==> src/rtl/code_lock_fsm_pkg.sv <==
// Shared types and LED encodings for the keypad code lock.
package code_lock_pkg;

  typedef enum logic [1:0] {
    LOCKED,
    ENTRY,
    UNLOCKED,
    ALARM
  } lock_state_t;

  localparam logic [2:0] RGB_OFF    = 3'b000;
  localparam logic [2:0] RGB_UNLOCK = 3'b010;
  localparam logic [2:0] RGB_ALARM  = 3'b101;

endpackage

==> src/rtl/code_lock_fsm_if.sv <==
// Keypad-side inputs and LED-side outputs of the code lock, bundled for one port.
interface code_lock_fsm_if #(
  parameter int unsigned DIGIT_W   = 4,
  parameter int unsigned CODE_LEN  = 4,
  parameter int unsigned EXIT_LEN  = 2,
  parameter int unsigned MAX_FAILS = 3
);
  localparam int unsigned FAIL_W = $clog2(MAX_FAILS + 1);

  logic                         key_valid;
  logic [DIGIT_W-1:0]           key;
  logic [CODE_LEN*DIGIT_W-1:0]  code;
  logic [EXIT_LEN*DIGIT_W-1:0]  exit_code;
  logic [DIGIT_W-1:0]           clear_key;
  logic [CODE_LEN-1:0]          progress;
  logic                         unlocked;
  logic                         alarm;
  logic [FAIL_W-1:0]            fail_count;
  logic [2:0]                   rgb;

  modport master (
    output key_valid, key, code, exit_code, clear_key,
    input  progress, unlocked, alarm, fail_count, rgb
  );

  modport slave (
    input  key_valid, key, code, exit_code, clear_key,
    output progress, unlocked, alarm, fail_count, rgb
  );

endinterface

==> src/rtl/code_lock_fsm_timer.sv <==
// Up-counter with synchronous clear; expire_o flags the cycle the count sits at limit_i.
module lock_timer #(
  parameter int unsigned W = 8
) (
  input  logic         clk,
  input  logic         rst,
  input  logic         clr_i,
  input  logic         en_i,
  input  logic [W-1:0] limit_i,
  output logic         expire_o
);

  logic [W-1:0] cnt_q, cnt_d;

  always_ff @(posedge clk or posedge rst) begin
    if (rst) cnt_q <= '0;
    else     cnt_q <= cnt_d;
  end

  always_comb begin
    cnt_d = cnt_q;
    if (clr_i)     cnt_d = '0;
    else if (en_i) cnt_d = cnt_q + W'(1);
  end

  assign expire_o = en_i && (cnt_q == limit_i);

endmodule

==> src/rtl/code_lock_fsm.sv <==
// Keypad code lock: N-digit entry with sticky mismatch, failure counting, alarm with exit code,
// inter-key timeout and auto-relock. All outputs are registered decodes of the next state.
module code_lock_fsm
  import code_lock_pkg::*;
#(
  parameter int unsigned DIGIT_W     = 4,
  parameter int unsigned CODE_LEN    = 4,
  parameter int unsigned EXIT_LEN    = 2,
  parameter int unsigned MAX_FAILS   = 3,
  parameter int unsigned TIMEOUT_CYC = 100_000_000,
  parameter int unsigned RELOCK_CYC  = 500_000_000
) (
  input  logic           clk,
  input  logic           rst,
  code_lock_fsm_if.slave bus
);

  localparam int unsigned IDX_W  = (CODE_LEN > 1) ? $clog2(CODE_LEN) : 1;
  localparam int unsigned EXI_W  = (EXIT_LEN > 1) ? $clog2(EXIT_LEN) : 1;
  localparam int unsigned FAIL_W = $clog2(MAX_FAILS + 1);
  localparam int unsigned TMAX   = (TIMEOUT_CYC > RELOCK_CYC) ? TIMEOUT_CYC : RELOCK_CYC;
  localparam int unsigned TW     = (TMAX < 2) ? 1 : $clog2(TMAX + 1);

  localparam logic [IDX_W-1:0]  IDX_LAST  = IDX_W'(CODE_LEN - 1);
  localparam logic [EXI_W-1:0]  EXI_LAST  = EXI_W'(EXIT_LEN - 1);
  localparam logic [FAIL_W-1:0] FAIL_MAX  = FAIL_W'(MAX_FAILS);
  // Counter starts at 0 on reload, so expiry at LIMIT-1 means exactly LIMIT cycles in the state
  localparam logic [TW-1:0]     TO_LIM    = (TIMEOUT_CYC == 0) ? '0 : TW'(TIMEOUT_CYC - 1);
  localparam logic [TW-1:0]     RL_LIM    = (RELOCK_CYC == 0)  ? '0 : TW'(RELOCK_CYC - 1);

  lock_state_t         state_q, state_d;
  logic [IDX_W-1:0]    idx_q, idx_d;
  logic                mism_q, mism_d;
  logic [FAIL_W-1:0]   fail_q, fail_d;
  logic [EXI_W-1:0]    exit_q, exit_d;
  logic [CODE_LEN-1:0] prog_q, prog_d;
  logic                unl_q, unl_d;
  logic                alm_q, alm_d;
  logic [2:0]          rgb_q, rgb_d;

  logic               done, done_mm;
  logic               tmr_clr, tmr_en, tmr_exp;
  logic [TW-1:0]      tmr_limit;
  logic [DIGIT_W-1:0] first_digit, cur_digit, exit_first, exit_digit;

  assign first_digit = bus.code[(CODE_LEN-1)*DIGIT_W +: DIGIT_W];
  assign cur_digit   = bus.code[(CODE_LEN-1-int'(idx_q))*DIGIT_W +: DIGIT_W];
  assign exit_first  = bus.exit_code[(EXIT_LEN-1)*DIGIT_W +: DIGIT_W];
  assign exit_digit  = bus.exit_code[(EXIT_LEN-1-int'(exit_q))*DIGIT_W +: DIGIT_W];

  assign tmr_en    = ((state_q == ENTRY)    && (TIMEOUT_CYC != 0)) ||
                     ((state_q == UNLOCKED) && (RELOCK_CYC  != 0));
  assign tmr_clr   = bus.key_valid || (state_d != state_q);
  assign tmr_limit = (state_q == UNLOCKED) ? RL_LIM : TO_LIM;

  lock_timer #(.W(TW)) u_timer (
    .clk      (clk),
    .rst      (rst),
    .clr_i    (tmr_clr),
    .en_i     (tmr_en),
    .limit_i  (tmr_limit),
    .expire_o (tmr_exp)
  );

  always_ff @(posedge clk or posedge rst) begin
    if (rst) begin
      state_q <= LOCKED;
      idx_q   <= '0;
      mism_q  <= 1'b0;
      fail_q  <= '0;
      exit_q  <= '0;
      prog_q  <= '0;
      unl_q   <= 1'b0;
      alm_q   <= 1'b0;
      rgb_q   <= RGB_OFF;
    end else begin
      state_q <= state_d;
      idx_q   <= idx_d;
      mism_q  <= mism_d;
      fail_q  <= fail_d;
      exit_q  <= exit_d;
      prog_q  <= prog_d;
      unl_q   <= unl_d;
      alm_q   <= alm_d;
      rgb_q   <= rgb_d;
    end
  end

  always_comb begin
    state_d = state_q;
    idx_d   = idx_q;
    mism_d  = mism_q;
    fail_d  = fail_q;
    exit_d  = exit_q;
    done    = 1'b0;
    done_mm = 1'b0;
    case (state_q)
      LOCKED: begin
        if (bus.key_valid && (bus.key != bus.clear_key)) begin
          if (CODE_LEN == 1) begin
            done    = 1'b1;
            done_mm = (bus.key != first_digit);
          end else begin
            state_d = ENTRY;
            idx_d   = IDX_W'(1);
            mism_d  = (bus.key != first_digit);
          end
        end
      end
      ENTRY: begin
        if (bus.key_valid) begin
          if (!mism_q && (bus.key == cur_digit)) begin
            done    = (idx_q == IDX_LAST);
            done_mm = 1'b0;
            idx_d   = idx_q + IDX_W'(1);
          end else if (bus.key == bus.clear_key) begin
            state_d = LOCKED;
            idx_d   = '0;
            mism_d  = 1'b0;
          end else begin
            done    = (idx_q == IDX_LAST);
            done_mm = 1'b1;
            mism_d  = 1'b1;
            idx_d   = idx_q + IDX_W'(1);
          end
        end else if (tmr_exp) begin
          state_d = LOCKED;
          idx_d   = '0;
          mism_d  = 1'b0;
        end
      end
      UNLOCKED: begin
        if (bus.key_valid || tmr_exp) state_d = LOCKED;
      end
      ALARM: begin
        // A wrong key restarts the exit sequence but may itself be its first digit
        if (bus.key_valid) begin
          if (bus.key == exit_digit) begin
            if (exit_q == EXI_LAST) begin
              state_d = LOCKED;
              fail_d  = '0;
              exit_d  = '0;
            end else begin
              exit_d = exit_q + EXI_W'(1);
            end
          end else if (bus.key == exit_first) begin
            exit_d = EXI_W'(1);
          end else begin
            exit_d = '0;
          end
        end
      end
      default: state_d = LOCKED;
    endcase

    if (done) begin
      idx_d  = '0;
      mism_d = 1'b0;
      if (!done_mm) begin
        state_d = UNLOCKED;
        fail_d  = '0;
      end else if ((fail_q + FAIL_W'(1)) == FAIL_MAX) begin
        state_d = ALARM;
        fail_d  = fail_q + FAIL_W'(1);
      end else begin
        state_d = LOCKED;
        fail_d  = fail_q + FAIL_W'(1);
      end
    end
  end

  always_comb begin
    prog_d = '0;
    unl_d  = 1'b0;
    alm_d  = 1'b0;
    rgb_d  = RGB_OFF;
    case (state_d)
      ENTRY: begin
        for (int unsigned i = 0; i < CODE_LEN; i++) begin
          prog_d[CODE_LEN-1-i] = (i < 32'(idx_d));
        end
      end
      UNLOCKED: begin
        prog_d = '1;
        unl_d  = 1'b1;
        rgb_d  = RGB_UNLOCK;
      end
      ALARM: begin
        for (int unsigned i = 0; i < CODE_LEN; i++) begin
          prog_d[i] = ((i % 2) == 0);
        end
        alm_d = 1'b1;
        rgb_d = RGB_ALARM;
      end
      default: ;
    endcase
  end

  assign bus.progress   = prog_q;
  assign bus.unlocked   = unl_q;
  assign bus.alarm      = alm_q;
  assign bus.fail_count = fail_q;
  assign bus.rgb        = rgb_q;

endmodule

==> src/flat_wrapper.sv <==
// flat-port wrapper written by rule: the top's interface ports become plain ports
module code_lock_fsm_flat import code_lock_pkg::*;
#(
  parameter int unsigned DIGIT_W     = 4,
  parameter int unsigned CODE_LEN    = 4,
  parameter int unsigned EXIT_LEN    = 2,
  parameter int unsigned MAX_FAILS   = 3,
  parameter int unsigned TIMEOUT_CYC = 100_000_000,
  parameter int unsigned RELOCK_CYC  = 500_000_000
)
  (clk, rst, bus_key_valid, bus_key, bus_code, bus_exit_code, bus_clear_key, bus_progress, bus_unlocked, bus_alarm, bus_fail_count, bus_rgb);
  code_lock_fsm_if #(.DIGIT_W(DIGIT_W), .CODE_LEN(CODE_LEN), .EXIT_LEN(EXIT_LEN), .MAX_FAILS(MAX_FAILS)) bus_i ();
  input  logic clk;
  input  logic rst;
  input wire logic [$bits(bus_i.key_valid)-1:0] bus_key_valid;
  input wire logic [$bits(bus_i.key)-1:0] bus_key;
  input wire logic [$bits(bus_i.code)-1:0] bus_code;
  input wire logic [$bits(bus_i.exit_code)-1:0] bus_exit_code;
  input wire logic [$bits(bus_i.clear_key)-1:0] bus_clear_key;
  output wire logic [$bits(bus_i.progress)-1:0] bus_progress;
  output wire logic [$bits(bus_i.unlocked)-1:0] bus_unlocked;
  output wire logic [$bits(bus_i.alarm)-1:0] bus_alarm;
  output wire logic [$bits(bus_i.fail_count)-1:0] bus_fail_count;
  output wire logic [$bits(bus_i.rgb)-1:0] bus_rgb;
  assign bus_i.key_valid = bus_key_valid;
  assign bus_i.key = bus_key;
  assign bus_i.code = bus_code;
  assign bus_i.exit_code = bus_exit_code;
  assign bus_i.clear_key = bus_clear_key;
  assign bus_progress = bus_i.progress;
  assign bus_unlocked = bus_i.unlocked;
  assign bus_alarm = bus_i.alarm;
  assign bus_fail_count = bus_i.fail_count;
  assign bus_rgb = bus_i.rgb;
  code_lock_fsm #(.DIGIT_W(DIGIT_W), .CODE_LEN(CODE_LEN), .EXIT_LEN(EXIT_LEN), .MAX_FAILS(MAX_FAILS), .TIMEOUT_CYC(TIMEOUT_CYC), .RELOCK_CYC(RELOCK_CYC)) u_core (.clk(clk), .rst(rst), .bus(bus_i));
endmodule
==> config.mk <==
export PLATFORM = asap7
export DESIGN_NAME = code_lock_fsm_flat
export DESIGN_NICKNAME = d
export VERILOG_FILES = /design/src/rtl/code_lock_fsm_pkg.sv /design/src/rtl/code_lock_fsm_if.sv /design/src/rtl/code_lock_fsm_timer.sv /design/src/rtl/code_lock_fsm.sv /design/src/flat_wrapper.sv
export SDC_FILE = /design/constraint.sdc
export NUM_CORES = 1
export LEC_CHECK = 0
export BUFFER_PORTS_ARGS = -buffer_cell BUFx4_ASAP7_75t_R
export CAP_MARGIN = 20
export CORE_UTILIZATION = 58
export CORNER = BC
export DETAILED_ROUTE_END_ITERATION = 16
export PLACE_DENSITY = 0.92
export SYNTH_ARGS = -nofsm -noshare
export SYNTH_HDL_FRONTEND = slang
export SYNTH_SLANG_ARGS = --single-unit
==> constraint.sdc <==
# times in ps, capacitances in fF
create_clock -name clk -period 380 [get_ports clk]
set_input_delay 19 -clock clk [delete_from_list [all_inputs] [get_ports clk]]
set_output_delay 19 -clock clk [all_outputs]
set_load 2 [all_outputs]
Word-level counts from Yosys, hierarchy flattened
Index checks and enable logic that the tools add are counted.
Storage, ports and cells
  register bits after elaboration: 46
  bits of input ports: 35
  output and inout port bits: 11
  word-level logic and storage cells: 107
Cells by class
  add/sub/neg operators: 6
  order comparisons: 3
  equality and inequality tests: 19
  shift operators: 2
  mux-type cells: 50
  reduce and logical (&&, ||, !) cells: 17
Operators with widths (number)
  $mux 29: 3
  $mux 2: 24
  $shiftx 16x33->4: 1
  $shiftx 8x33->4: 1
  $add 29x1->29 const B: 1
  $eq 29x29->1: 1
  $mux 1: 18
  $eq 4x4->1: 4
  $eq 2x2->1 const B: 6
  $pmux 4 s3: 1
  $reduce_bool 2->1: 5
  $ne 4x4->1: 2
  $pmux 2 s4: 1
  $reduce_and 4->1: 2
  $pmux 3 s2: 1
  $add 2x1->2 const B: 2
  $eq 2x1->1 const B: 2
  $lt 1x2->1 const A: 2
  $ne 4x2->1 const B: 1
  $ne 4x3->1 const B: 1
  $pmux 2 s2: 1
  $logic_and 1x1->1: 3
  $logic_or 1x1->1: 3
  $ne 3x1->1 const B: 1
  other kinds (10): 10

Logic depth before layout (Yosys ltp)
Gate-level depths: netlist (run 1).
  word-level depth: 12
  mapped depth: 10
  mapped depth without buffers: 9

Cells and area by module
A second synthesis (run 1) with hierarchy kept.
Unflattened totals
  cell total of the unflattened synthesis: 380
  area, all modules: 52.226 um^2
Modules (own cells, without submodules)
  lock_timer: times used 1, cells an instance 215, area each 31.551 um^2, seq. area each 10.993 um^2
  code_lock_fsm: times used 1, cells an instance 165, area each 20.674 um^2, seq. area each 4.928 um^2

Worst setup path before layout (run 1)
Ideal clock, no wire load.
  path type: reg2reg
  from: register u_core.u_timer.cnt_q[0]
  to: register u_core.u_timer.cnt_q[21]
  library setup time: 14.6 ps
  arrival time: 275.2 ps
  required time: 365.4 ps
  path slack: 90.2 ps
  cell stages (with the launch flop): 10
  path buffers: 1
  clock period less this slack: 289.8 ps
  cell sequence: DFFASRHQNx1 > OR5x1 > AO21x1 > BUFx6f > OR4x1 > OR3x1 > OR3x1 > OR3x1 > XOR2x2 > AND2x4
On the way
  cells in the longest elaborated chain, start to end: 9
  elaborated cells on any way between the ends: 14
  those cells by class: add/sub: 1; eq/ne: 2; mux: 7; reduce/logical: 4
Ends and longest elaborated chain
  start, declared: RTL line code_lock_fsm_timer.sv:13  | logic [W-1:0] cnt_q, cnt_d;
  start signal, assigned: RTL line code_lock_fsm_timer.sv:17  | else cnt_q <= cnt_d;
  $eq 29x29->1: RTL line code_lock_fsm_timer.sv:26  | assign expire_o = en_i && (cnt_q == limit_i);
  $logic_and 1x1->1: RTL line code_lock_fsm_timer.sv:26
  $mux 2 / $logic_or 1x1->1 (equally long branches): RTL line code_lock_fsm.sv:126, code_lock_fsm.sv:133
  $mux 2, on equally long branches: RTL line code_lock_fsm.sv:111, code_lock_fsm.sv:133
  $pmux 2 s4: RTL line code_lock_fsm.sv:97  | case (state_q)
  $mux 2: RTL line code_lock_fsm.sv:156  | if (done) begin
  $ne 2x2->1: RTL line code_lock_fsm.sv:53  | assign tmr_clr = bus.key_valid || (state_d != state_q);
  $logic_or 1x1->1: RTL line code_lock_fsm.sv:53
  $mux 29 / $reduce_bool 2->1 (equally long branches)
Several ways; a longest one is shown, not always the timed one. The select of a mux whose other input is x is not followed.
A chain may end at the register's enable or synchronous reset.

Final worst setup path (run 1)
  from: register u_core.state_q[0]
  to: register u_core.u_timer.cnt_q[21]
On the way
  cells in the longest elaborated chain, start to end: 11
  elaborated cells on any way between the ends: 27
  those cells by class: eq/ne: 5; mux: 16; reduce/logical: 6
Ends and longest elaborated chain
  start, declared: RTL line code_lock_fsm.sv:31  | lock_state_t state_q, state_d;
  start signal, assigned: RTL line code_lock_fsm.sv:77  | state_q <= state_d;
  $eq 2x2->1: RTL line code_lock_fsm.sv:52, code_lock_fsm.sv:54, code_lock_fsm.sv:97
  $mux 29: RTL line code_lock_fsm.sv:54  | assign tmr_limit = (state_q == UNLOCKED) ? RL_LIM : TO_LIM;
  $eq 29x29->1: RTL line code_lock_fsm_timer.sv:26
  $logic_and 1x1->1: RTL line code_lock_fsm_timer.sv:26
  $mux 2 / $logic_or 1x1->1 (equally long branches): RTL line code_lock_fsm.sv:126, code_lock_fsm.sv:133
  $mux 2, on equally long branches: RTL line code_lock_fsm.sv:111, code_lock_fsm.sv:133
  $pmux 2 s4: RTL line code_lock_fsm.sv:97
  $mux 2: RTL line code_lock_fsm.sv:156
  $ne 2x2->1: RTL line code_lock_fsm.sv:53
  $logic_or 1x1->1: RTL line code_lock_fsm.sv:53
  $mux 29 / $reduce_bool 2->1 (equally long branches)
Several ways; a longest one is shown, not always the timed one.

==> summary.txt, run 1 <==
Logic synthesis
  – Post-synthesis xor/xnor area fraction: 0.101
  – Post-synth top area cell: DFFASRHQNx1
  – Simple-gate share of the synthesized area: 0.295
  – Cell Area, Synth: 43.3 um^2
  – Cell count after synthesis: 309
  – Post-synthesis sequential element count: 42
  – Post-synthesis adder-cell area fraction: 0
  – Largest family of logic cells by synthesized area: simple AND/OR/NAND/NOR gates
  – Mean post-synth cell area: 0.140 um^2
  – Seq/Total Area, Yosys: 0.368
  – Synth warnings: 1
  – Post-synthesis compound-gate area fraction: 0.167
  – Yosys cell types: 40
  – Ranking of synthesized cells by area: DFFASRHQNx1, XNOR2x2, NAND2x1, AND3x1, XOR2x2
  – Synth top area share: 0.368

Worst setup path
  – CP Data Arrival Time: 350 ps
  – Top delay family on crit path: simple AND/OR/NAND/NOR gates
  – Worst reg2reg path startpoint: u_core.state_q[0]$_DFF_PP0_
  – Reg-to-reg slack, setup: 61 ps
  – CP Launch Type: flip-flop
  – CP max stage cell: DFFASRHQNx1
  – Critical path fanouts, max: 10
  – R2R depth: 8
  – Critical path required time: 411 ps
  – CP dominant cell by count: OR3x1
  – Crit path largest cell delay: 71 ps
  – Crit end category: flip-flop
  – Crit path buf inv count: 0
  – R2r endpoint: u_core.u_timer.cnt_q[21]$_DFFE_PP0P_
  – Critical-path cell list: XNOR2x1, AO21x1, OR4x1, OR3x1, OR3x1, OR3x1, XOR2x2, AND2x4
  – Crit Path Category: flip-flop to flip-flop

Floorplanning
  – Die Span Y: 10.6 um
  – Width of the die: 10.6 um
  – Core area: 71.9 um^2
  – Initial Utilization: 0.602
  – Rows: 31
  – Die area: 113 um^2
  – I/O pin cnt: 46

Worst hold path
  – Hold Crit Start: bus_key_valid
  – Hold path depth: 3
  – Hold endpoint: u_core.exit_q$_DFFE_PP0P_
  – HP Class: primary input to flip-flop

CTS
  – Setup bufs post-CTS: 0
  – Clock tree sinks: 42
  – CTS tree: built
  – CTS buffer count: 5
  – Worst-path clk slew: 31 ps
  – CTS root buffer: BUFx2
  – H-tree levels: 2
  – CTS Buffer Depth: 2
  – Clock latency on the worst-skew pair: 42 ps

Cells and area
  – Final nets: 428
  – Area grow syn2layout: 19.6%
  – Finished layout cell area: 51.8 um^2
  – Proportion of layout cells with a drive suffix above 1: 0.365
  – Antenna Cells: 0

Route
  – Iteration-0 DRC Markers: 53
  – DRC viols: 0
  – Drt via density: 6.71
  – Vias: 3062
  – First-pass DRT Iterations: 4
  – Wirelength per Cell: 1.68 um
  – Final wirelength: 765 um
  – Routed Antenna Nets: 0

Timing
  – Worst-Margin Slew: 65.5 ps
  – Max Slew Vio Count: 0
  – Rel. slew slack: 0.795
  – Max frequency: 3.13 GHz
  – Fin Hold WS: 5.26 ps
  – Setup TNS Final: 0 ps
  – Final worst slack: 61.0 ps
  – Clock skew: 4.90 ps
  – Count of final hold-check violations: 0
  – RSZ-0062 raised after global routing: no
  – Final setup fails: 0
  – Final Cycle Share: 0.839
  – Final min period: 319 ps

GRT
  – GRT Residual Overflow: 0
  – Largest net degree at the start of global routing: 25
  – First-pass GRT wire length: 1.30 mm
  – Total track usage: 0.0878
  – Vias in the first global route: 2870

Placed design
  – Worst slack at placement: 66.4 ps
  – Post-placement cell area: 50.9 um^2
  – Port Buf Inserts: 45
  – Gpl congestion: 0.593
  – Dpl hpwl: 625 um

Power and ir drop
  – Leak: 27.4 nW
  – PwrDens: 11200 nW/um^2
  – Max VDD drop: 0.00347 V

Job
  – Max_cap viols: 0

Outcome
  – Status: complete, no violations
## worst min-delay path, cell delays in order
cell     delay (ps)
BUFx4            20
AO21x1           15
NAND2x1           6
## kinds of logic (layout without fill, tap and decap cells)
family | count (synthesis) | after routing
xor+xnor | 27 | 27
flops | 42 | 42
compound gates | 54 | 54
simple gates | 134 | 134
other cells | 1 | 42
buf+inv | 51 | 95
## placed cells by master (no fill, tap or decap), types with 4 or more instances in the layout
cell type | netlist | routed
BUFx4 | 0 | 45
DFFASRHQNx1 | 42 | 42
TIEHIx1 | 1 | 42
INVx1 | 34 | 34
NAND2x1 | 23 | 23
AND3x1 | 22 | 22
OR3x1 | 15 | 15
AND2x2 | 15 | 15
XNOR2x2 | 14 | 14
NOR2x1 | 13 | 13
OAI21x1 | 12 | 12
XOR2x2 | 11 | 11
AND4x1 | 10 | 10
OA211x2 | 10 | 10
OR2x2 | 8 | 8
BUFx2 | 11 | 8
AO21x1 | 7 | 7
OR4x1 | 7 | 7
OR5x1 | 4 | 4
AO211x2 | 4 | 4
OA21x2 | 4 | 4
AOI21x1 | 4 | 4
AOI22x1 | 4 | 4
OR3x2 | 4 | 4
## final cells by class
type / instances / area (um^2)
clock inverter: 1 / 0.102
multi-input combinational: 215 / 24.4
fill: 333 / 20.1
tap: 62 / 1.81
clock buffer: 7 / 0.671
sequential: 42 / 15.9
timing repair buffer: 52 / 5.50
tie: 42 / 1.84
inverter: 35 / 1.55
## cell usage after synthesis (all sizes together)
master and instances:
NAND3 1, OAI21 12, DFFASRHQN 42, OA21 4, OR2 9, XNOR2 16, BUF 16, OA31 3
AOI22 4, AO211 4, TIEHI 1, OA222 1, OR5 4, AO31 2, NOR3 3, NOR2 13
OR4 9, AO32 2, NAND2 23, AO21 7, AND5 2, AND2 17, XOR2 11, OA211 10
OR3 21, OAI22 1, AND4 10, INV 35, AOI21 4, AND3 22
## sequential cells by signal, summed over array words and instances (netlist names)
register               cells
u_core.idx_q               2
u_core.mism_q              1
u_core.state_q             1
u_core.bus.rgb             2
u_core.u_timer.cnt_q      29
u_core.bus.fail_count      2
u_core.exit_q              1
u_core.bus.progress        4
## power by group
| group | leakage (nW) | internal [mW] | switching, mW |
|---|---|---|---|
| registers | 4.32 | 0.144 | 0.0320 |
| clock network | 0.571 | 0.0415 | 0.0579 |
| logic | 22.5 | 0.152 | 0.150 |
| total | 27.4 | 0.338 | 0.240 |
## routing by layer
| layer | track usage | wire length (um) | up-vias |
|---|---|---|---|
| M7 | 0 | 0 | - |
| M6 | 0 | 0 | 0 |
| M2 | 0.199 | 270 | 1657 |
| M1 | - | - | 1186 |
| M4 | 0.0292 | 96 | 16 |
| M3 | 0.173 | 378 | 203 |
| M5 | 0.0289 | 21 | 0 |
## worst max path at each step
stage                                             start                                   end  slack [ps]  cells past startpoint
floorplan           u_core.u_timer.cnt_q[0]$_DFFE_PP0P_  u_core.u_timer.cnt_q[21]$_DFFE_PP0P_          90                      9
global placement            u_core.state_q[0]$_DFF_PP0_  u_core.u_timer.cnt_q[21]$_DFFE_PP0P_          71                      8
detailed placement          u_core.state_q[0]$_DFF_PP0_  u_core.u_timer.cnt_q[21]$_DFFE_PP0P_          66                      8
CTS                         u_core.state_q[0]$_DFF_PP0_  u_core.u_timer.cnt_q[21]$_DFFE_PP0P_          64                      8
global route                u_core.state_q[0]$_DFF_PP0_  u_core.u_timer.cnt_q[21]$_DFFE_PP0P_          54                      8
finish                      u_core.state_q[0]$_DFF_PP0_  u_core.u_timer.cnt_q[21]$_DFFE_PP0P_          61                      8
## per-stage QoR
step,power [mW],instances,utilization
floorplan,0.431,350,-
CTS,0.578,456,0.720
detailed placement,0.480,446,0.708
global placement,0.473,444,0.701
finish,0.578,456,0.720
global route,0.596,456,0.720
## repair_timing
action	in CTS	in global routing
hold buffers	2	0
hold endpoints to repair	5	0
resized for setup	0	0
Power figures use the tool's default switching activity.
==> run 2, diff against run 1 <==
--- a/config.mk
+++ b/config.mk
@@ -7,10 +7,10 @@
 export LEC_CHECK = 0
 export BUFFER_PORTS_ARGS = -buffer_cell BUFx4_ASAP7_75t_R
 export CAP_MARGIN = 20
-export CORE_UTILIZATION = 58
+export CORE_UTILIZATION = 53
 export CORNER = BC
 export DETAILED_ROUTE_END_ITERATION = 16
-export PLACE_DENSITY = 0.92
+export PLACE_DENSITY = 0.89
 export SYNTH_ARGS = -nofsm -noshare
 export SYNTH_HDL_FRONTEND = slang
 export SYNTH_SLANG_ARGS = --single-unit
==> constraint.sdc (replaced) <==
# times in ps, capacitances in fF
create_clock -name clk -period 260 [get_ports clk]
set_input_delay 13 -clock clk [delete_from_list [all_inputs] [get_ports clk]]
set_output_delay 13 -clock clk [all_outputs]
set_load 2 [all_outputs]
==> run 2 against run 1 <==
The flow now finishes with violations (setup timing). Die area up 7.6%. Sequential power up 34%. Sequential share of layout area down 1.8 points. Highest routed layer unchanged. Setup slack worse by 64 ps. Final cell count up 9.0%. Non-clock buffer count up 37. Largest power group unchanged. First-iteration DRC count up 70%. Routed wire length up 10%.
==> summary.txt, run 2 (synthesized netlist as in run 1, its figures left out) <==
Worst setup path
  – Crit path largest cell delay: 51 ps (was 71 ps)
  – Critical path required time: 286 ps (was 411 ps)
  – Critical-path cell list: BUFx6f, NAND2x1, OA211x2, OA21x2, OR4x1, OA31x2, OA211x2, OR3x2, OAI22x1 (was XNOR2x1, AO21x1, OR4x1, OR3x1, OR3x1, OR3x1, XOR2x2, AND2x4)
  – CP max stage cell: DFFASRHQNx1 (unchanged)
  – Crit end category: flip-flop (unchanged)
  – Worst reg2reg path startpoint: u_core.idx_q[0]$_DFF_PP0_ (was u_core.state_q[0]$_DFF_PP0_)
  – Crit path buf inv count: 1 (was 0)
  – Top delay family on crit path: compound AO/OA/AOI/OAI gates (was simple AND/OR/NAND/NOR gates)
  – Critical path launch point: u_core.idx_q[0]$_DFF_PP0_ (was u_core.state_q[0]$_DFF_PP0_)
  – CP dominant cell by count: OA211x2 (was OR3x1)
  – Crit Path Category: flip-flop to flip-flop (unchanged)
  – CP Launch Type: flip-flop (unchanged)
  – CP Data Arrival Time: 289 ps (was 350 ps)
  – Critical path fanouts, max: 8 (was 10)

Route
  – Routed Antenna Nets: 0 (unchanged)
  – Iteration-0 DRC Markers: 90 (was 53)
  – Wirelength per Cell: 1.70 um (was 1.68 um)
  – DRC viols: 0 (unchanged)
  – Vias: 3256 (was 3062)
  – Drt via density: 6.55 (was 6.71)
  – Final wirelength: 844 um (was 765 um)
  – First-pass DRT Iterations: 4 (unchanged)

CTS
  – Clock tree sinks: 42 (unchanged)
  – Worst-path clk slew: 29 ps (was 31 ps)
  – CTS tree: built (unchanged)
  – Clock latency on the worst-skew pair: 40 ps (was 42 ps)
  – CTS buffer count: 5 (unchanged)
  – CTS Buffer Depth: 2 (unchanged)
  – CTS root buffer: BUFx2 (unchanged)
  – H-tree levels: 2 (unchanged)

Timing
  – Worst-Margin Slew: 96.6 ps (was 65.5 ps)
  – Count of final hold-check violations: 0 (unchanged)
  – Final worst slack: -3.06 ps (was 61.0 ps)
  – Clock skew: 4.12 ps (was 4.90 ps)
  – Final setup fails: 5 (was 0)
  – Rel. slew slack: 0.698 (was 0.795)
  – Setup TNS Final: -8.17 ps (was 0 ps)
  – Max Slew Vio Count: 0 (unchanged)
  – Final min period: 263 ps (was 319 ps)
  – RSZ-0062 raised after global routing: yes (was no)
  – Max frequency: 3.80 GHz (was 3.13 GHz)
  – Final Cycle Share: 1.01 (was 0.839)

Placed design
  – Placed Instances: 477 (was 446)
  – Worst slack at placement: 0.308 ps (was 66.4 ps)
  – Dpl hpwl: 662 um (was 625 um)
  – Gpl congestion: 0.567 (was 0.593)
  – Port Buf Inserts: 45 (unchanged)

GRT
  – First-pass GRT wire length: 1.38 mm (was 1.30 mm)
  – Total track usage: 0.0855 (was 0.0878)
  – M4 GRT Util: 0.0306 (was 0.0292)
  – GR Layer Usage M3: 0.185 (was 0.173)
  – Largest net degree at the start of global routing: 43 (was 25)
  – GRT Residual Overflow: 0 (unchanged)
  – Most used routing layer: M3 (was M2)
  – M2 usage: 0.181 (was 0.199)
  – Vias in the first global route: 3129 (was 2870)

Power and ir drop
  – Max VDD drop: 0.00602 V (was 0.00347 V)
  – Internal cell power: 573 uW (was 338 uW)
  – Combinational power share: 0.589 (was 0.523)
  – PwrDens: 17200 nW/um^2 (was 11200 nW/um^2)
  – Sequential share of power: 0.248 (was 0.305)
  – P_sw: 374 uW (was 240 uW)
  – Clk network pwr share: 0.163 (was 0.172)
  – Leak: 31.8 nW (was 27.4 nW)
  – Sw Share: 0.395 (was 0.415)

Cells and area
  – Filler instances: 365 (was 333)
  – Final nets: 465 (was 428)
  – Antenna Cells: 0 (unchanged)
  – Commonest non-fill, non-tap cell in the layout: BUFx4 (unchanged)
  – Area grow syn2layout: 27.2% (was 19.6%)
  – Largest Register: u_core.u_timer.cnt_q (unchanged)
  – Final cell count without fillers: 497 (was 456)
  – Max reg flops: 29 (unchanged)
  – Proportion of layout cells with a drive suffix above 1: 0.432 (was 0.365)
  – Most frequent cells in the layout: BUFx4, BUFx3, DFFASRHQNx1, TIEHIx1, INVx1 (was BUFx4, DFFASRHQNx1, TIEHIx1)

Floorplanning
  – Core area: 79.9 um^2 (was 71.9 um^2)
  – Initial Utilization: 0.542 (was 0.602)
  – Die Span Y: 11.0 um (was 10.6 um)
  – Rows: 33 (was 31)
  – Width of the die: 11.0 um (was 10.6 um)
  – I/O pin cnt: 46 (unchanged)
  – Die area: 122 um^2 (was 113 um^2)

Job
  – Max_cap viols: 0 (unchanged)

Outcome
  – Violated checks: setup timing
  – Status: finished, violations left (was complete, no violations)

Worst hold path
  – HP Class: primary input to async pin (was primary input to flip-flop)
-- run 2: cell count changes in the layout (fill, tap and decap cells not counted), moves of 2 or more --
cell   change
INVx2      +2
BUFx2      -2
INVx1      -2
BUFx3     +39
-- run 2: worst min-delay path, stage by stage --
cell and delay, ps:
BUFx4 15, INVx1 5, BUFx3 39
-- run 2: final cells by class --
cell class / instances / area, um^2 / share of cell area
Multi-Input combinational cell: 215 / 24.5 / 0.444
Sequential cell: 42 / 15.9 / 0.289
Timing Repair Buffer: 89 / 8.49 / 0.154
Tap cell: 66 / 1.92 / 0.0349
Tie cell: 42 / 1.84 / 0.0334
Inverter: 35 / 1.57 / 0.0286
Clock buffer: 7 / 0.773 / 0.0140
Clock inverter: 1 / 0.0875 / 0.00159
-- run 2: repair_timing --
| action | 4_1_cts | 5_1_grt |
|---|---|---|
| cloned | 1 | 0 |
| pin swaps | 3 | 9 |
| endpoints found under the hold margin | 0 | 1 |
| endpoints found under the setup margin | 5 | 10 |
| gates resized for setup | 3 | 2 |
| setup buffers | 5 | 5 |
| hold buffers | 0 | 1 |
-- run 2: power by group through the flow --
| stage | Clock [mW] | Combinational [mW] | Sequential [mW] |
|---|---|---|---|
| after floorplan | 0 | 0.399 | 0.238 |
| after global placement | 0 | 0.500 | 0.239 |
| after detailed placement | 0 | 0.508 | 0.239 |
| after CTS | 0.154 | 0.532 | 0.235 |
| after global routing | 0.162 | 0.575 | 0.237 |
| final | 0.154 | 0.557 | 0.235 |
-- run 2: layer usage --
metal,wire length (um),vias to the layer above
M1,-,1259
M2,277,1757
M3,448,227
M4,105,13
M5,13,0
M6,0,0
M7,0,-
-- run 2: worst paths after layout --
kind / to / slack (ps) / depth (start not counted)
max: u_core.bus.progress[1]$_DFF_PP0_ / -3 / 9
min in group clk: u_core.exit_q$_DFFE_PP0P_ / 13 / 4
min reg2reg: u_core.mism_q$_DFFE_PP0P_ / 48 / 2
max reg2reg: u_core.bus.progress[1]$_DFF_PP0_ / -3 / 9
max in group asynchronous: u_core.u_timer.cnt_q[3]$_DFFE_PP0P_ / 231 / 3
min: u_core.mism_q$_DFFE_PP0P_ / 2 / 3
-- run 2: metrics by stage --
stage,instance area [um^2],total power [mW],hold slack [ps],utilization
2_1_floorplan,45.2,0.636,39.2,-
3_3_place_gp,53.1,0.739,46.3,0.665
3_5_place_dp,53.1,0.747,46.4,0.665
4_1_cts,54.5,0.921,0.318,0.682
5_1_grt,55.1,0.974,2.16,0.690
6_report,55.1,0.946,1.96,0.690
==> run 3, diff against run 2 <==
--- a/config.mk
+++ b/config.mk
@@ -5,9 +5,10 @@
 export SDC_FILE = /design/constraint.sdc
 export NUM_CORES = 1
 export LEC_CHECK = 0
+export ABC_AREA = 1
 export BUFFER_PORTS_ARGS = -buffer_cell BUFx4_ASAP7_75t_R
 export CAP_MARGIN = 20
-export CORE_UTILIZATION = 53
+export CORE_UTILIZATION = 54
 export CORNER = BC
 export DETAILED_ROUTE_END_ITERATION = 16
 export PLACE_DENSITY = 0.89
==> run 3 against run 2 <==
The flow still finishes with violations (setup timing). Maximum frequency barely moved. Combinational power rose by 19%. Power up 13%. Critical path depth increased by 5. Area after synthesis increased by 17%. First-iteration DRC count is 23% lower. Synthesized cell count up 34%. Largest power group unchanged. Highest routed layer unchanged.
==> summary.txt, run 3 <==
Worst setup path
  – Critical path fanouts, max: 8 (unchanged)
  – CP dominant cell by count: OAI21x1 (was OA211x2)
  – Crit Path Category: flip-flop to flip-flop (unchanged)
  – CP Data Arrival Time: 290 ps (was 289 ps)
  – CP max stage cell: DFFASRHQNx1 (unchanged)
  – Top delay family on crit path: simple AND/OR/NAND/NOR gates (was compound AO/OA/AOI/OAI gates)
  – Critical path required time: 287 ps (was 286 ps)
  – Crit path buf inv count: 3 (was 1)
  – Critical-path cell list: BUFx6f, BUFx6f, OAI21x1, NOR2x2, NOR3x1, NOR2x1, NAND2x1, NOR2x1, NAND3x1, AOI21x1, BUFx3, AOI21x1, OAI21x1, OAI21x1 (was BUFx6f, NAND2x1, OA211x2, OA21x2, OR4x1, OA31x2, OA211x2, OR3x2, OAI22x1)
  – Crit end category: flip-flop (unchanged)
  – Crit path largest cell delay: 49 ps (was 51 ps)
  – CP Launch Type: flip-flop (unchanged)

CTS
  – Clock latency on the worst-skew pair: 41 ps (was 40 ps)
  – Clock tree sinks: 42 (unchanged)
  – Worst-path clk slew: 27 ps (was 29 ps)
  – CTS root buffer: BUFx2 (unchanged)
  – H-tree levels: 2 (unchanged)
  – CTS buffer count: 5 (unchanged)
  – CTS Buffer Depth: 2 (unchanged)
  – CTS tree: built (unchanged)

Timing
  – Final worst slack: -3.27 ps (was -3.06 ps)
  – Max Slew Vio Count: 0 (unchanged)
  – Fin Hold WS: 1.19 ps (was 1.96 ps)
  – Final min period: 263 ps (about the same)
  – Final Cycle Share: 1.01 (about the same)
  – RSZ-0062 raised after global routing: yes (unchanged)
  – Final setup fails: 4 (was 5)
  – Rel. slew slack: 0.687 (was 0.698)
  – Clock skew: 4.42 ps (was 4.12 ps)
  – Count of final hold-check violations: 0 (unchanged)
  – Max frequency: 3.80 GHz (about the same)
  – Worst-Margin Slew: 100 ps (was 96.6 ps)

Placed design
  – Dpl hpwl: 756 um (was 662 um)
  – Placed Instances: 568 (was 477)
  – Post-placement cell area: 58.6 um^2 (was 53.1 um^2)
  – Port Buf Inserts: 45 (unchanged)
  – Gpl congestion: 0.568 (was 0.567)

Logic synthesis
  – Synth top area share: 0.316 (was 0.368)
  – Cell count after synthesis: 414 (was 309)
  – Synth async-reset ratio: 1.00 (unchanged)
  – Seq/Total Area, Yosys: 0.316 (was 0.368)
  – Cell Area, Synth: 50.4 um^2 (was 43.3 um^2)
  – Mean post-synth cell area: 0.122 um^2 (was 0.140 um^2)
  – Count leader, synth: INVx1 (was DFFASRHQNx1)
  – Synth top cells by count: INVx1, NOR2x1, DFFASRHQNx1 (was DFFASRHQNx1, INVx1, NAND2x1)
  – Synth warnings: 1 (unchanged)
  – Ys flop type: DFFASRHQNx1 (unchanged)
  – Ranking of synthesized cells by area: DFFASRHQNx1, NOR2x1, INVx1, NAND2x1, AND3x1 (was DFFASRHQNx1, XNOR2x2, NAND2x1, AND3x1, XOR2x2)
  – Post-synth top area cell: DFFASRHQNx1 (unchanged)
  – Post-synthesis sequential element count: 42 (unchanged)
  – Yosys cell types: 33 (was 40)

Route
  – Wl on M2: 316 um (was 277 um)
  – Wirelength per Cell: 1.60 um (was 1.70 um)
  – Iteration-0 DRC Markers: 69 (was 90)
  – WL M4: 93 um (was 105 um)
  – Drt via density: 6.20 (was 6.55)
  – Vias: 3643 (was 3256)
  – First-pass DRT Iterations: 3 (was 4)
  – Routed Antenna Nets: 0 (unchanged)
  – DRC viols: 0 (unchanged)
  – Routed M3 length: 501 um (was 448 um)
  – Final wirelength: 938 um (was 844 um)

Floorplanning
  – Initial Utilization: 0.555 (was 0.542)
  – Die Span Y: 11.7 um (was 11.0 um)
  – Core area: 90.8 um^2 (was 79.9 um^2)
  – Die area: 136 um^2 (was 122 um^2)
  – Rows: 35 (was 33)
  – I/O pin cnt: 46 (unchanged)
  – Width of the die: 11.7 um (was 11.0 um)

GRT
  – Total track usage: 0.0881 (was 0.0855)
  – First-pass GRT wire length: 1.57 mm (was 1.38 mm)
  – Largest net degree at the start of global routing: 43 (unchanged)
  – GRT Residual Overflow: 0 (unchanged)
  – Vias in the first global route: 3546 (was 3129)

Cells and area
  – Commonest non-fill, non-tap cell in the layout: INVx1 (was BUFx4)
  – Max reg flops: 29 (unchanged)
  – Finished layout cell area: 61.0 um^2 (was 55.1 um^2)
  – Final cell count without fillers: 588 (was 497)
  – Antenna Cells: 0 (unchanged)
  – Proportion of layout cells with a drive suffix above 1: 0.276 (was 0.432)
  – Most frequent cells in the layout: INVx1, BUFx4, NOR2x1 (was BUFx4, BUFx3, DFFASRHQNx1, TIEHIx1, INVx1)
  – Area grow syn2layout: 21.0% (was 27.2%)
  – Final nets: 553 (was 465)
  – Largest Register: u_core.u_timer.cnt_q (unchanged)

Power and ir drop
  – PwrDens: 17500 nW/um^2 (was 17200 nW/um^2)
  – Total power: 1.07 mW (was 946 uW)
  – Max VDD drop: 0.00687 V (was 0.00602 V)
  – Leak: 32.9 nW (was 31.8 nW)

Outcome
  – Violated checks: setup timing (unchanged)
  – Status: finished, violations left (unchanged)

Job
  – Max_cap viols: 0 (unchanged)

Worst hold path
  – HP Class: primary input to async pin (unchanged)
## run 3: kinds of logic (layout without fill, tap and decap cells)
logic type	after synthesis	count (layout)	synth area share
xor gates and xnor gates	20	20	0.0636
and+or+nand+nor	179	179	0.355
buffers and inverters	100	163	0.107
other	1	42	0.000867
AOI/OAI and AO/OA	72	72	0.157
DFF	42	42	0.316
## run 3: report_power, final
part,total [mW],internal (mW),switching (mW)
logic,0.663,0.295,0.368
clock network,0.156,0.0781,0.0775
registers,0.247,0.217,0.0298
total,1.07,0.590,0.476
## run 3: stage by stage
stage                     TNS (ps)  setup slack, ps   util
after floorplan                  0             13.7      -
after CTS                    -9.04            -2.53  0.666
after detailed placement     -6.79            -3.54  0.645
final                        -8.48            -3.27  0.672
after global routing         -45.5            -10.4  0.672
after global placement           0             2.75  0.645
## run 3: metal layers
metal	up-vias	track usage	part of all wire
M1	1470	-	-
M2	1941	0.185	0.34
M7	-	0	0
M6	0	0	0
M4	25	0.0236	0.099
M3	207	0.192	0.53
M5	0	0.0260	0.029
## run 3: cell type report
class	count	area [um^2]
Fill cell	428	29.8
Multi-Input combinational cell	271	29.2
Sequential cell	42	15.9
Timing Repair Buffer	71	7.20
Inverter	85	3.94
Tap cell	70	2.04
Tie cell	42	1.84
Clock buffer	7	0.831
## run 3: final timing paths
kind,from,to,slack [ps],depth (start not counted)
max in group asynchronous,rst,u_core.u_timer.cnt_q[5]$_DFFE_PP0P_,229,3
min in group clk,bus_key_valid,u_core.exit_q$_DFFE_PP0P_,12,4
setup reg to reg,u_core.idx_q[0]$_DFF_PP0_,u_core.bus.progress[3]$_DFF_PP0_,-3,14
setup / recovery,u_core.idx_q[0]$_DFF_PP0_,u_core.bus.progress[3]$_DFF_PP0_,-3,14
hold / removal,rst,u_core.bus.fail_count[1]$_DFFE_PP0P_,1,3
hold reg to reg,u_core.bus.fail_count[1]$_DFFE_PP0P_,u_core.bus.fail_count[1]$_DFFE_PP0P_,48,1
## run 3: what timing repair did
action                                  4_1_cts  5_1_grt
endpoints found under the hold margin         1        0
setup buffers                                 8        4
endpoints found under the setup margin        5        6
pin swaps                                    13       16
gates resized for setup                       6        4
hold buffers                                  1        0
## run 3: worst register-to-register path, delay by kind of cell, from the launching register on
family | cells | stage delay [ps]
compound gates | 5 | 59
buf+inv | 3 | 61
simple gates | 6 | 81
flops | 1 | 49
